### src/rtl/wb_arbiter_rr.sv
// Round-robin Wishbone classic arbiter: N masters share one slave port.
// The grant is locked for the whole cyc; a per-beat watchdog errors out stuck strobes.
module wb_arbiter_rr #(
  parameter int N_MASTERS = 2,
  parameter int ADR_WIDTH = 16,
  parameter int DAT_WIDTH = 16,
  parameter int TIMEOUT   = 255
) (
  input  logic                           clk_i,
  input  logic                           rst_i,
  input  logic [N_MASTERS*ADR_WIDTH-1:0] m_adr_i,
  input  logic [N_MASTERS*DAT_WIDTH-1:0] m_dat_i,
  input  logic [N_MASTERS-1:0]           m_we_i,
  input  logic [N_MASTERS-1:0]           m_cyc_i,
  input  logic [N_MASTERS-1:0]           m_stb_i,
  output logic [DAT_WIDTH-1:0]           m_dat_o,
  output logic [N_MASTERS-1:0]           m_ack_o,
  output logic [N_MASTERS-1:0]           m_err_o,
  output logic [ADR_WIDTH-1:0]           s_adr_o,
  output logic [DAT_WIDTH-1:0]           s_dat_o,
  output logic                           s_we_o,
  output logic                           s_cyc_o,
  output logic                           s_stb_o,
  input  logic [DAT_WIDTH-1:0]           s_dat_i,
  input  logic                           s_ack_i,
  output logic [N_MASTERS-1:0]           gnt_o
);

  // Handshake: a beat completes in the cycle where the owner's stb and the
  // slave's ack are both high; cyc frames the whole (possibly multi-beat) cycle.

  localparam int IDX_W = $clog2(N_MASTERS);
  localparam int CNT_W = (TIMEOUT > 0) ? $clog2(TIMEOUT + 1) : 1;
  localparam logic [IDX_W-1:0] LAST_RST = IDX_W'(N_MASTERS - 1);
  localparam logic [CNT_W-1:0] CNT_MAX  = CNT_W'(TIMEOUT);

  typedef enum logic [1:0] {
    IDLE  = 2'd0,
    GRANT = 2'd1,
    FLUSH = 2'd2
  } state_t;

  state_t               state_q, state_d;
  logic [N_MASTERS-1:0] gnt_q, gnt_d;
  logic [IDX_W-1:0]     last_q, last_d;
  logic [CNT_W-1:0]     cnt_q, cnt_d;

  logic                 pick_valid;
  logic [IDX_W-1:0]     pick_idx;
  int unsigned          cand;
  logic [IDX_W-1:0]     cand_idx;

  logic [ADR_WIDTH-1:0] adr_arr [N_MASTERS];
  logic [DAT_WIDTH-1:0] dat_arr [N_MASTERS];
  logic                 own_cyc, own_stb;

  for (genvar k = 0; k < N_MASTERS; k++) begin : g_unpack
    assign adr_arr[k] = m_adr_i[k*ADR_WIDTH +: ADR_WIDTH];
    assign dat_arr[k] = m_dat_i[k*DAT_WIDTH +: DAT_WIDTH];
  end

  // last_q doubles as the owner index while a grant is held.
  assign own_cyc = m_cyc_i[last_q];
  assign own_stb = m_stb_i[last_q];
  assign m_dat_o = s_dat_i;
  assign gnt_o   = gnt_q;

  // First requester after the last granted master, wrapping around.
  always_comb begin
    pick_valid = 1'b0;
    pick_idx   = '0;
    cand       = 0;
    cand_idx   = '0;
    for (int i = 1; i <= N_MASTERS; i++) begin
      cand     = (int'(last_q) + i) % N_MASTERS;
      cand_idx = cand[IDX_W-1:0];
      if (!pick_valid && m_cyc_i[cand_idx]) begin
        pick_valid = 1'b1;
        pick_idx   = cand_idx;
      end
    end
  end

  always_ff @(posedge clk_i or posedge rst_i) begin
    if (rst_i) begin
      state_q <= IDLE;
      gnt_q   <= '0;
      last_q  <= LAST_RST;
      cnt_q   <= '0;
    end else begin
      state_q <= state_d;
      gnt_q   <= gnt_d;
      last_q  <= last_d;
      cnt_q   <= cnt_d;
    end
  end

  always_comb begin
    state_d = state_q;
    gnt_d   = gnt_q;
    last_d  = last_q;
    cnt_d   = cnt_q;
    s_adr_o = '0;
    s_dat_o = '0;
    s_we_o  = 1'b0;
    s_cyc_o = 1'b0;
    s_stb_o = 1'b0;
    m_ack_o = '0;
    m_err_o = '0;

    unique case (state_q)
      IDLE: begin
        cnt_d = '0;
        if (pick_valid) begin
          state_d         = GRANT;
          gnt_d           = '0;
          gnt_d[pick_idx] = 1'b1;
          last_d          = pick_idx;
        end
      end

      GRANT: begin
        s_adr_o         = adr_arr[last_q];
        s_dat_o         = dat_arr[last_q];
        s_we_o          = m_we_i[last_q];
        s_cyc_o         = own_cyc;
        s_stb_o         = own_stb;
        m_ack_o[last_q] = s_ack_i;

        if (TIMEOUT > 0) begin
          if (!own_stb || s_ack_i) begin
            cnt_d = '0;
          end else if (cnt_q == CNT_MAX) begin
            // A late ack in this same cycle takes the branch above instead.
            m_err_o[last_q] = 1'b1;
            cnt_d           = '0;
            state_d         = FLUSH;
          end else begin
            cnt_d = cnt_q + CNT_W'(1);
          end
        end

        if (!own_cyc) begin
          state_d = IDLE;
          gnt_d   = '0;
          cnt_d   = '0;
        end
      end

      FLUSH: begin
        // Slave side stays quiet until the errored master releases cyc.
        cnt_d = '0;
        if (!own_cyc) begin
          state_d = IDLE;
          gnt_d   = '0;
        end
      end

      default: begin
        state_d = IDLE;
        gnt_d   = '0;
        cnt_d   = '0;
      end
    endcase
  end

endmodule

### config.mk
export PLATFORM = asap7
export DESIGN_NAME = wb_arbiter_rr
export DESIGN_NICKNAME = d
export VERILOG_FILES = /design/src/rtl/wb_arbiter_rr.sv
export SDC_FILE = /design/constraint.sdc
export NUM_CORES = 1
export LEC_CHECK = 0
export BUFFER_PORTS_ARGS = -buffer_cell BUFx2_ASAP7_75t_R
export CAP_MARGIN = 20
export CORE_MARGIN = 2
export CORE_UTILIZATION = 33
export CORNER = TC
export CTS_CLUSTER_SIZE = 24
export DETAILED_ROUTE_END_ITERATION = 6
export GPL_ROUTABILITY_DRIVEN = 0
export GPL_TIMING_DRIVEN = 0
export HOLD_SLACK_MARGIN = 6.0
export PLACE_DENSITY = 0.89
export REMOVE_ABC_BUFFERS = 1
export SETUP_SLACK_MARGIN = 20.0
export SLEW_MARGIN = 20
export SYNTH_ARGS = -nofsm -noshare
export SYNTH_HDL_FRONTEND = slang
export SYNTH_SLANG_ARGS = --single-unit
### constraint.sdc
# times in ps, capacitances in fF
create_clock -name clk_i -period 295 [get_ports clk_i]
set_clock_uncertainty 20 [all_clocks]
set_input_delay 59 -clock clk_i [delete_from_list [all_inputs] [get_ports clk_i]]
set_output_delay 59 -clock clk_i [all_outputs]
set_load 3 [all_outputs]
==> results of run 1 <==
[worst reg2reg max path, stage by stage (launching register included)]
cell and delay [ps]:
DFFASRHQNx1 72, BUFx3 28, BUFx6f 17, AND2x4 17
AO21x2 18, BUFx6f 18, AND4x2 49, AO32x1 33
[final timing paths]
| kind | from | to | slack, ps | depth (start not counted) |
|---|---|---|---|---|
| worst max register to register | last_q | state_q[1] | 7 | 7 |
| min in group clk_i | m_cyc_i[0] | gnt_o[0] | 26 | 2 |
| worst min register to register | gnt_o[0] | gnt_o[0] | 49 | 2 |
| max in group asynchronous | rst_i | last_q | 182 | 2 |
| worst max-delay path | cnt_q[2] | m_err_o[0] | -54 | 5 |
| worst min-delay path | rst_i | cnt_q[2] | 18 | 2 |
[cell families (layout without fill, tap and decap cells)]
group | count (synthesis) | in the layout | share of synthesized area (%)
xor gates and xnor gates | 3 | 3 | 2.93
and+or+nand+nor | 34 | 41 | 18.7
other | 1 | 13 | 0.266
buffers and inverters | 32 | 148 | 12.7
AOI/OAI and AO/OA | 47 | 47 | 35.4
DFF | 13 | 13 | 30.0
[cell usage in the layout (no fill, tap or decap)]
cell | Yosys | final
AND2x2 | 11 | 7
AND2x4 | 0 | 4
AND3x1 | 8 | 6
AND3x2 | 0 | 2
AND3x4 | 0 | 7
AND4x1 | 3 | 2
AND4x2 | 0 | 1
AO21x1 | 5 | 4
AO21x2 | 0 | 1
AO22x1 | 35 | 21
AO22x2 | 0 | 14
AO32x1 | 2 | 2
AOI21x1 | 2 | 2
BUFx2 | 22 | 86
BUFx3 | 1 | 32
BUFx6f | 0 | 20
DFFASRHQNx1 | 13 | 13
INVx1 | 9 | 7
INVx2 | 0 | 2
INVx3 | 0 | 1
NAND2x1 | 5 | 5
NOR2x1 | 1 | 1
OA21x2 | 2 | 2
OAI21x1 | 1 | 1
OR2x2 | 2 | 2
OR3x1 | 2 | 2
OR4x1 | 1 | 1
OR5x1 | 1 | 1
TIEHIx1 | 1 | 13
XOR2x2 | 3 | 3
[power by group]
part | internal [mW] | switching (mW)
combinational | 0.259 | 0.228
clock | 0.0138 | 0.0167
sequential | 0.0471 | 0.00721
[what timing repair did]
item	in CTS	in global routing
setup buffers	15	6
gates cloned	6	2
setup endpoints to repair	48	48
gates resized for setup	49	35
pin swaps	15	5
[final cells by class]
cell class	instances	area [um2]
Tap cell	50	1.46
Timing Repair Buffer	134	11.7
Clock buffer	4	0.292
Fill cell	226	16.3
Sequential cell	13	4.93
Inverter	9	0.437
Tie cell	13	0.569
Multi-Input combinational cell	91	11.3
Timing Repair inverter	1	0.0583
[registers in the layout, indices dropped and copies added, names as in the netlist]
| signal | count |
|---|---|
| cnt_q | 8 |
| gnt_o | 2 |
| last_q | 1 |
| state_q | 2 |
[metal layers]
layer  vias to the layer above  global-route usage [%]  wire, um
M1                         734                       -         -
M2                         999                    10.8       196
M3                         219                    13.0       351
M4                         105                    7.70       160
M5                          28                    6.03       104
M6                           2                    3.90        42
M7                           -                       0         0
[synthesized netlist by cell type, types with 3 or more instances]
master | instances | area, um2
AO22x1 | 35 | 4.59
BUFx2 | 22 | 1.60
DFFASRHQNx1 | 13 | 4.93
AND2x2 | 11 | 0.962
INVx1 | 9 | 0.394
AND3x1 | 8 | 0.700
AO21x1 | 5 | 0.437
NAND2x1 | 5 | 0.437
AND4x1 | 3 | 0.306
XOR2x2 | 3 | 0.481
[per-stage QoR]
stage | hold WS, ps | power, mW | instances | utilization, % | cell area [um2]
after floorplan | 45.2 | 0.260 | 119 | - | 15.3
after global placement | 49.0 | 0.381 | 282 | 53.1 | 24.9
after detailed placement | 49.7 | 0.383 | 282 | 53.1 | 24.9
after CTS | 18.7 | 0.512 | 307 | 61.3 | 28.8
after global routing | 19.4 | 0.590 | 315 | 65.3 | 30.7
final | 17.8 | 0.573 | 315 | 65.3 | 30.7
==> metrics.txt, run 1 <==
Ys Warns 1; RSZ-0062 raised after global routing true; vias per cell 6.63; PwrDens 18600 mW/mm2; TritonCTS clock tree built; max-slew violations 0; CTS max path bufs 2; Final period util 118%; Distinct cells, synth 21; Die Y 11.1 um; worst skew pair latency 42 ps; Root Driver BUFx2; #FFs+latches synth 13; worst-path fanout max 3; share of cells above drive strength 1 69.4%; max-cap violations 0; WS Path Type flop to primary output; CP max stage cell DFFASRHQNx1; core area 47.0 um2; achievable frequency 2860 MHz; worst slew margin relative to its limit 65.0%; DR WL/cell 2.71 um; final hold vios 0; ys flop type DFFASRHQNx1; crit path cell chain OR5x1 > OR3x1 > NOR2x1 > AND4x1 > BUFx3; # hold bufs at CTS 0; VDD IR max 3340 uV; Synth Cell Area 16.4 um2; pin count of the biggest net entering global routing 19; FFs w/ async S/R, synth 100%; number of global-route vias before repair 2002; cts bufs inserted 3; pre-CTS WS -76.8 ps; family with the most delay on the worst path simple AND/OR/NAND/NOR gates; LEAKAGE 28.0 nW; total number of H-tree levels 1; total number of vias 2087; Buf/Inv on CP 1; Final #Nets 355; Post-Synthesis Cells 130; Routed WL 855 um; Die X 11.1 um; I/O pins 146; critical path arrival 270 ps; Rows 25; sequential element share of the synthesized area 30.0%; detailed-router iteration count before antenna repair 3; post-detail-place hpwl 629 um; DRC viols 0; failing checks negative setup slack; DRT antenna net count 0; Final setup viols 39; clock sinks 13; mean area per synthesized cell 0.126 um2; DR iter-0 viols 47; CTS clk-pin slew, worst paths 24 ps; kind of end point of the critical path primary output; Worst Hold Class input pin to async pin; GRT Total Usage 7.90%; Layout area overhead 87.1%; first-pass GRT wire length 1.17 mm; worst slew pin tran 112 ps; I/O Buffers 113; crit start category flop; initial core utilization 34.9%; Final WS setup -54.2 ps; TNS Setup -905 ps; min Tclk post-route 349 ps; status complete, but fails checks; Die ar. 122 um2; max incr delay on CP 66 ps; Antenna Cells 0; Worst EP required 216 ps; gr ovfl total 0
Power figures use the tool's default switching activity.
==> run 2, diff against run 1 <==
--- a/config.mk
+++ b/config.mk
@@ -7,7 +7,7 @@
 export LEC_CHECK = 0
 export BUFFER_PORTS_ARGS = -buffer_cell BUFx2_ASAP7_75t_R
 export CAP_MARGIN = 20
-export CORE_MARGIN = 2
+export CORE_MARGIN = 1
 export CORE_UTILIZATION = 33
 export CORNER = TC
 export CTS_CLUSTER_SIZE = 24
@@ -15,7 +15,7 @@
 export GPL_ROUTABILITY_DRIVEN = 0
 export GPL_TIMING_DRIVEN = 0
 export HOLD_SLACK_MARGIN = 6.0
-export PLACE_DENSITY = 0.89
+export PLACE_DENSITY = 0.82
 export REMOVE_ABC_BUFFERS = 1
 export SETUP_SLACK_MARGIN = 20.0
 export SLEW_MARGIN = 20
==> run 2 against run 1 <==
Net effect:
- the flow still finishes with violations (negative setup slack)
- worst hold slack got worse by 0.55 ps
- setup slack worse by 6.3 ps
- combinational power grew 25%
- wire length is 15% lower
- first-iteration DRC count decreased by 70%
- non-clock buffer count up 14
- maximum frequency decreased by 1.8%
- global-route usage increased by 1.9 points
- clock power is 9.8% higher
- register-to-register slack worse by 9.8 ps
- critical path type unchanged
- critical endpoint unchanged
==> metrics.txt, run 2 (same netlist as run 1, synthesis figures left out) <==
Die ar. 82.0 um2; clock sinks 13; Final WS setup -60.5 ps; Routed WL 724 um; crit path cell chain OR5x1 > OR3x1 > NOR2x1 > AND4x1 > BUFx3; share of cells above drive strength 1 75.8%; detailed-router iteration count before antenna repair 2; commonest non-fill, non-tap cells in the layout 79 x BUFx2, 41 x BUFx6f, 32 x BUFx3; max-cap violations 0; DR WL/cell 2.19 um; max incr delay on CP 68 ps; Final #Nets 371; Post-DP Area 24.9 um2; max FFs per register 8; Rows 25; CTS clk-pin slew, worst paths 29 ps; final hold vios 0; WS Path Type flop to primary output; Layout area overhead 109%; Final period util 121%; CP max stage cell DFFASRHQNx1; Fillers 231; core area 47.4 um2; routed wl M3 312 um; max-slew violations 0; Final setup viols 43; first-pass GRT wire length 967 um; total number of vias 2126; Design Power 0.694 mW; Root Driver BUFx2; Worst Hold Class input pin to async pin; I/O pins 146; DRC viols 0; Antenna Cells 0; DRT antenna net count 0; Die X 9.05 um; post-detail-place hpwl 446 um; worst slew pin tran 121 ps; number of global-route vias before repair 1974; min Tclk post-route 356 ps; cts bufs inserted 3; initial core utilization 34.6%; critical path arrival 277 ps; TritonCTS clock tree built; # hold bufs at CTS 0; post-layout util 72.2%; worst-path fanout max 3; achievable frequency 2810 MHz; worst skew pair latency 45 ps; PwrDens 20300 mW/mm2; design area 34.2 um2; RSZ-0062 raised after global routing true; Worst EP required 216 ps; vias per cell 6.42; failing checks negative setup slack; routed wl M4 100 um; Biggest register cnt_q; TNS Setup -1254 ps; LEAKAGE 34.0 nW; CTS max path bufs 2; most common cell after layout, fill and taps aside BUFx2; Die Y 9.05 um; pin count of the biggest net entering global routing 18; total number of H-tree levels 1; gr ovfl total 0; DR iter-0 viols 14; Routed M2 length 218 um; crit start category flop; kind of end point of the critical path primary output; I/O Buffers 113; worst slew margin relative to its limit 62.3%; VDD IR max 4660 uV; GRT Total Usage 9.83%; status complete, but fails checks
-- run 2: critical path, delay by kind of cell, from the launching register on --
family	cells	cell delay (ps)
buffers and inverters	1	22
DFF	1	68
and+or+nand+nor	4	141
-- run 2: final cells by class --
| type | instances | area (um2) | share of cell area (%) |
|---|---|---|---|
| repair buffers | 148 | 14.2 | 41.6 |
| inverters | 9 | 0.437 | 1.28 |
| multi-input cells | 94 | 12.3 | 35.9 |
| tie cells | 13 | 0.569 | 1.66 |
| flip-flops and latches | 13 | 4.93 | 14.4 |
| well taps | 50 | 1.46 | 4.26 |
| clock buffers | 4 | 0.292 | 0.852 |
-- run 2: stage by stage --
stage          hold WS (ps)  std cells  worst slack, ps
3_5_place_dp           49.7        282            -76.0
6_report               17.2        331            -60.5
4_1_cts                18.7        312            -63.4
2_1_floorplan          45.2        119            -32.3
3_3_place_gp           49.2        282            -77.6
5_1_grt                18.0        331            -64.1
-- run 2: what timing repair did --
item | 4_1_cts | 5_1_grt
gates resized for setup | 59 | 71
gates cloned | 7 | 4
hold endpoints to repair | 0 | 0
setup endpoints to repair | 49 | 49
pin swaps | 19 | 20
setup buffers | 19 | 15
-- run 2: path summary, 6_finish.rpt --
path | from | end | slack (ps) | depth (start not counted)
min in group clk_i | m_cyc_i[0] | gnt_o[0] | 21 | 2
setup reg to reg | last_q | state_q[1] | -3 | 7
setup / recovery | cnt_q[4] | m_err_o[0] | -61 | 5
max in group asynchronous | rst_i | last_q | 181 | 2
hold reg to reg | gnt_o[0] | gnt_o[0] | 49 | 2
hold / removal | rst_i | cnt_q[4] | 17 | 2
-- run 2: report_power, final --
group	total, mW	internal [mW]	switching, mW
logic	0.608	0.354	0.253
clock network	0.0335	0.0138	0.0197
registers	0.0534	0.0470	0.00634
total	0.694	0.415	0.279
-- run 2: layer usage --
metal,track usage (%),vias to the layer above,part of all wire (%)
M1,-,772,-
M2,17.5,1070,30
M3,16.5,187,43
M4,6.98,75,14
M5,5.30,16,8.3
M6,4.97,6,4.4
M7,0,-,0
==> run 3, diff against run 2 <==
--- a/config.mk
+++ b/config.mk
@@ -10,6 +10,7 @@
 export CORE_MARGIN = 1
 export CORE_UTILIZATION = 33
 export CORNER = TC
+export CTS_BUF_LIST = BUFx4_ASAP7_75t_R BUFx8_ASAP7_75t_R BUFx16f_ASAP7_75t_R
 export CTS_CLUSTER_SIZE = 24
 export DETAILED_ROUTE_END_ITERATION = 6
 export GPL_ROUTABILITY_DRIVEN = 0
@@ -17,7 +18,7 @@
 export HOLD_SLACK_MARGIN = 6.0
 export PLACE_DENSITY = 0.82
 export REMOVE_ABC_BUFFERS = 1
-export SETUP_SLACK_MARGIN = 20.0
+export SETUP_SLACK_MARGIN = 30.0
 export SLEW_MARGIN = 20
 export SYNTH_ARGS = -nofsm -noshare
 export SYNTH_HDL_FRONTEND = slang
==> run 3 against run 2 <==
Net effect:
- the run still ends with negative setup slack unresolved
- clock power rose by 29%
- final cell count fell by 2.7%
- combinational power fell by 9.5%
- core utilization fell by 3.7 points
- critical path type unchanged
==> metrics.txt, run 3 (same netlist as run 1, synthesis figures left out) <==
status complete, but fails checks; failing checks negative setup slack; fin cells 322; I/O pins 146; PwrDens 20000 mW/mm2; total number of H-tree levels 1; worst slew margin relative to its limit 63.3%; worst-path fanout max 3; most common cell after layout, fill and taps aside BUFx2; Root Driver BUFx4; Antenna Cells 0; Layout area overhead 97.9%; VDD IR max 3990 uV; critical path arrival 280 ps; WS Path Type flop to primary output; pin count of the biggest net entering global routing 18; share of cells above drive strength 1 72.1%; Final setup viols 39; R2R cell count 6; TritonCTS clock tree built; TNS Setup -1403 ps; Die ar. 82.0 um2; DRT antenna net count 0; placed cell count 282; LEAKAGE 30.5 nW; gr ovfl total 0; max-slew violations 0; core area 47.4 um2; Routed WL 688 um; worst slew pin tran 118 ps; number of global-route vias before repair 1985; min Tclk post-route 359 ps; cts bufs inserted 3; final hold vios 0; kind of end point of the critical path primary output; DR iter-0 viols 27; Worst Hold Class input pin to async pin; Final #Nets 362; Worst EP required 216 ps; worst skew pair latency 50 ps; Worst Setup SP cnt_q[4]; Rows 25; clock sinks 13; I/O Buffers 113; Fin Hold WS 13.5 ps; total number of vias 2055; Reg2Reg Launch Point last_q; register area 4.93 um2; Final WS setup -63.6 ps; Multi-input gate area 11.9 um2; Die Y 9.05 um; post-detail-place hpwl 446 um; DR WL/cell 2.14 um; commonest non-fill, non-tap cells in the layout 74 x BUFx2, 39 x BUFx3, 27 x BUFx6f; GRT Total Usage 9.70%; Biggest register cnt_q; Die X 9.05 um; DRC viols 0; detailed-router iteration count before antenna repair 3; initial core utilization 34.6%; CTS clk-pin slew, worst paths 19 ps; achievable frequency 2790 MHz; crit start category flop; Fillers 257; first-pass GRT wire length 953 um; RSZ-0062 raised after global routing true; vias per cell 6.38; CTS max path bufs 2; # hold bufs at CTS 0; max FFs per register 8; Final period util 122%; max-cap violations 0
run 3: cell count changes in the layout (fill, tap and decap cells not counted), sizes merged:
cell  before  now
AND3      18   16
BUF      152  144
INV        9   10
run 3: where the power goes:
group | switching, mW | internal, mW
Sequential | 0.00779 | 0.0472
Combinational | 0.238 | 0.312
Clock | 0.0190 | 0.0243
run 3: stage by stage:
stage               power (mW)  worst slack [ps]  util [%]  instance area (um2)
global placement         0.376             -77.6      52.6                 24.9
detailed placement       0.377             -76.0      52.6                 24.9
finish                   0.648             -63.6      68.6                 32.5
floorplan                0.260             -32.3         -                 15.3
global route             0.667             -66.4      68.6                 32.5
CTS                      0.542             -67.8      62.3                 29.5
run 3: critical path, stage by stage (launching register included):
cell         delay, ps
DFFASRHQNx1         65
OR5x1               53
OR3x1               37
NOR2x1              19
AND4x1              33
BUFx3               22
run 3: metal layers:
metal	part of all wire, %	routed length [um]	GRT usage (%)	vias to the layer above
M1	-	-	-	750
M2	29	201	16.5	1025
M3	42	287	16.3	178
M4	15	101	7.03	80
M5	9.4	65	5.84	16
M6	4.7	32	4.97	6
M7	0	0	0	-
run 3: area by class of cell:
type / count / share of cell area, %
timing repair inverter: 1 / 0.180
multi-input combinational: 92 / 36.6
tap: 50 / 4.49
inverter: 9 / 1.35
timing repair buffer: 140 / 39.2
tie: 13 / 1.75
sequential: 13 / 15.2
clock buffer: 4 / 1.26
run 3: path summary, 6_finish.rpt:
| kind | endpoint | slack, ps |
|---|---|---|
| setup / recovery | m_err_o[0] | -64 |
| hold / removal | cnt_q[4] | 13 |
| setup reg to reg | state_q[1] | 5 |
| hold reg to reg | gnt_o[0] | 49 |
| max in group asynchronous | last_q | 186 |
| min in group clk_i | gnt_o[0] | 19 |
run 3: what timing repair did:
action | 4_1_cts | 5_1_grt
endpoints found under the setup margin | 49 | 49
cloned | 6 | 4
gates resized for setup | 55 | 57
setup buffers | 16 | 10
pin swaps | 10 | 7
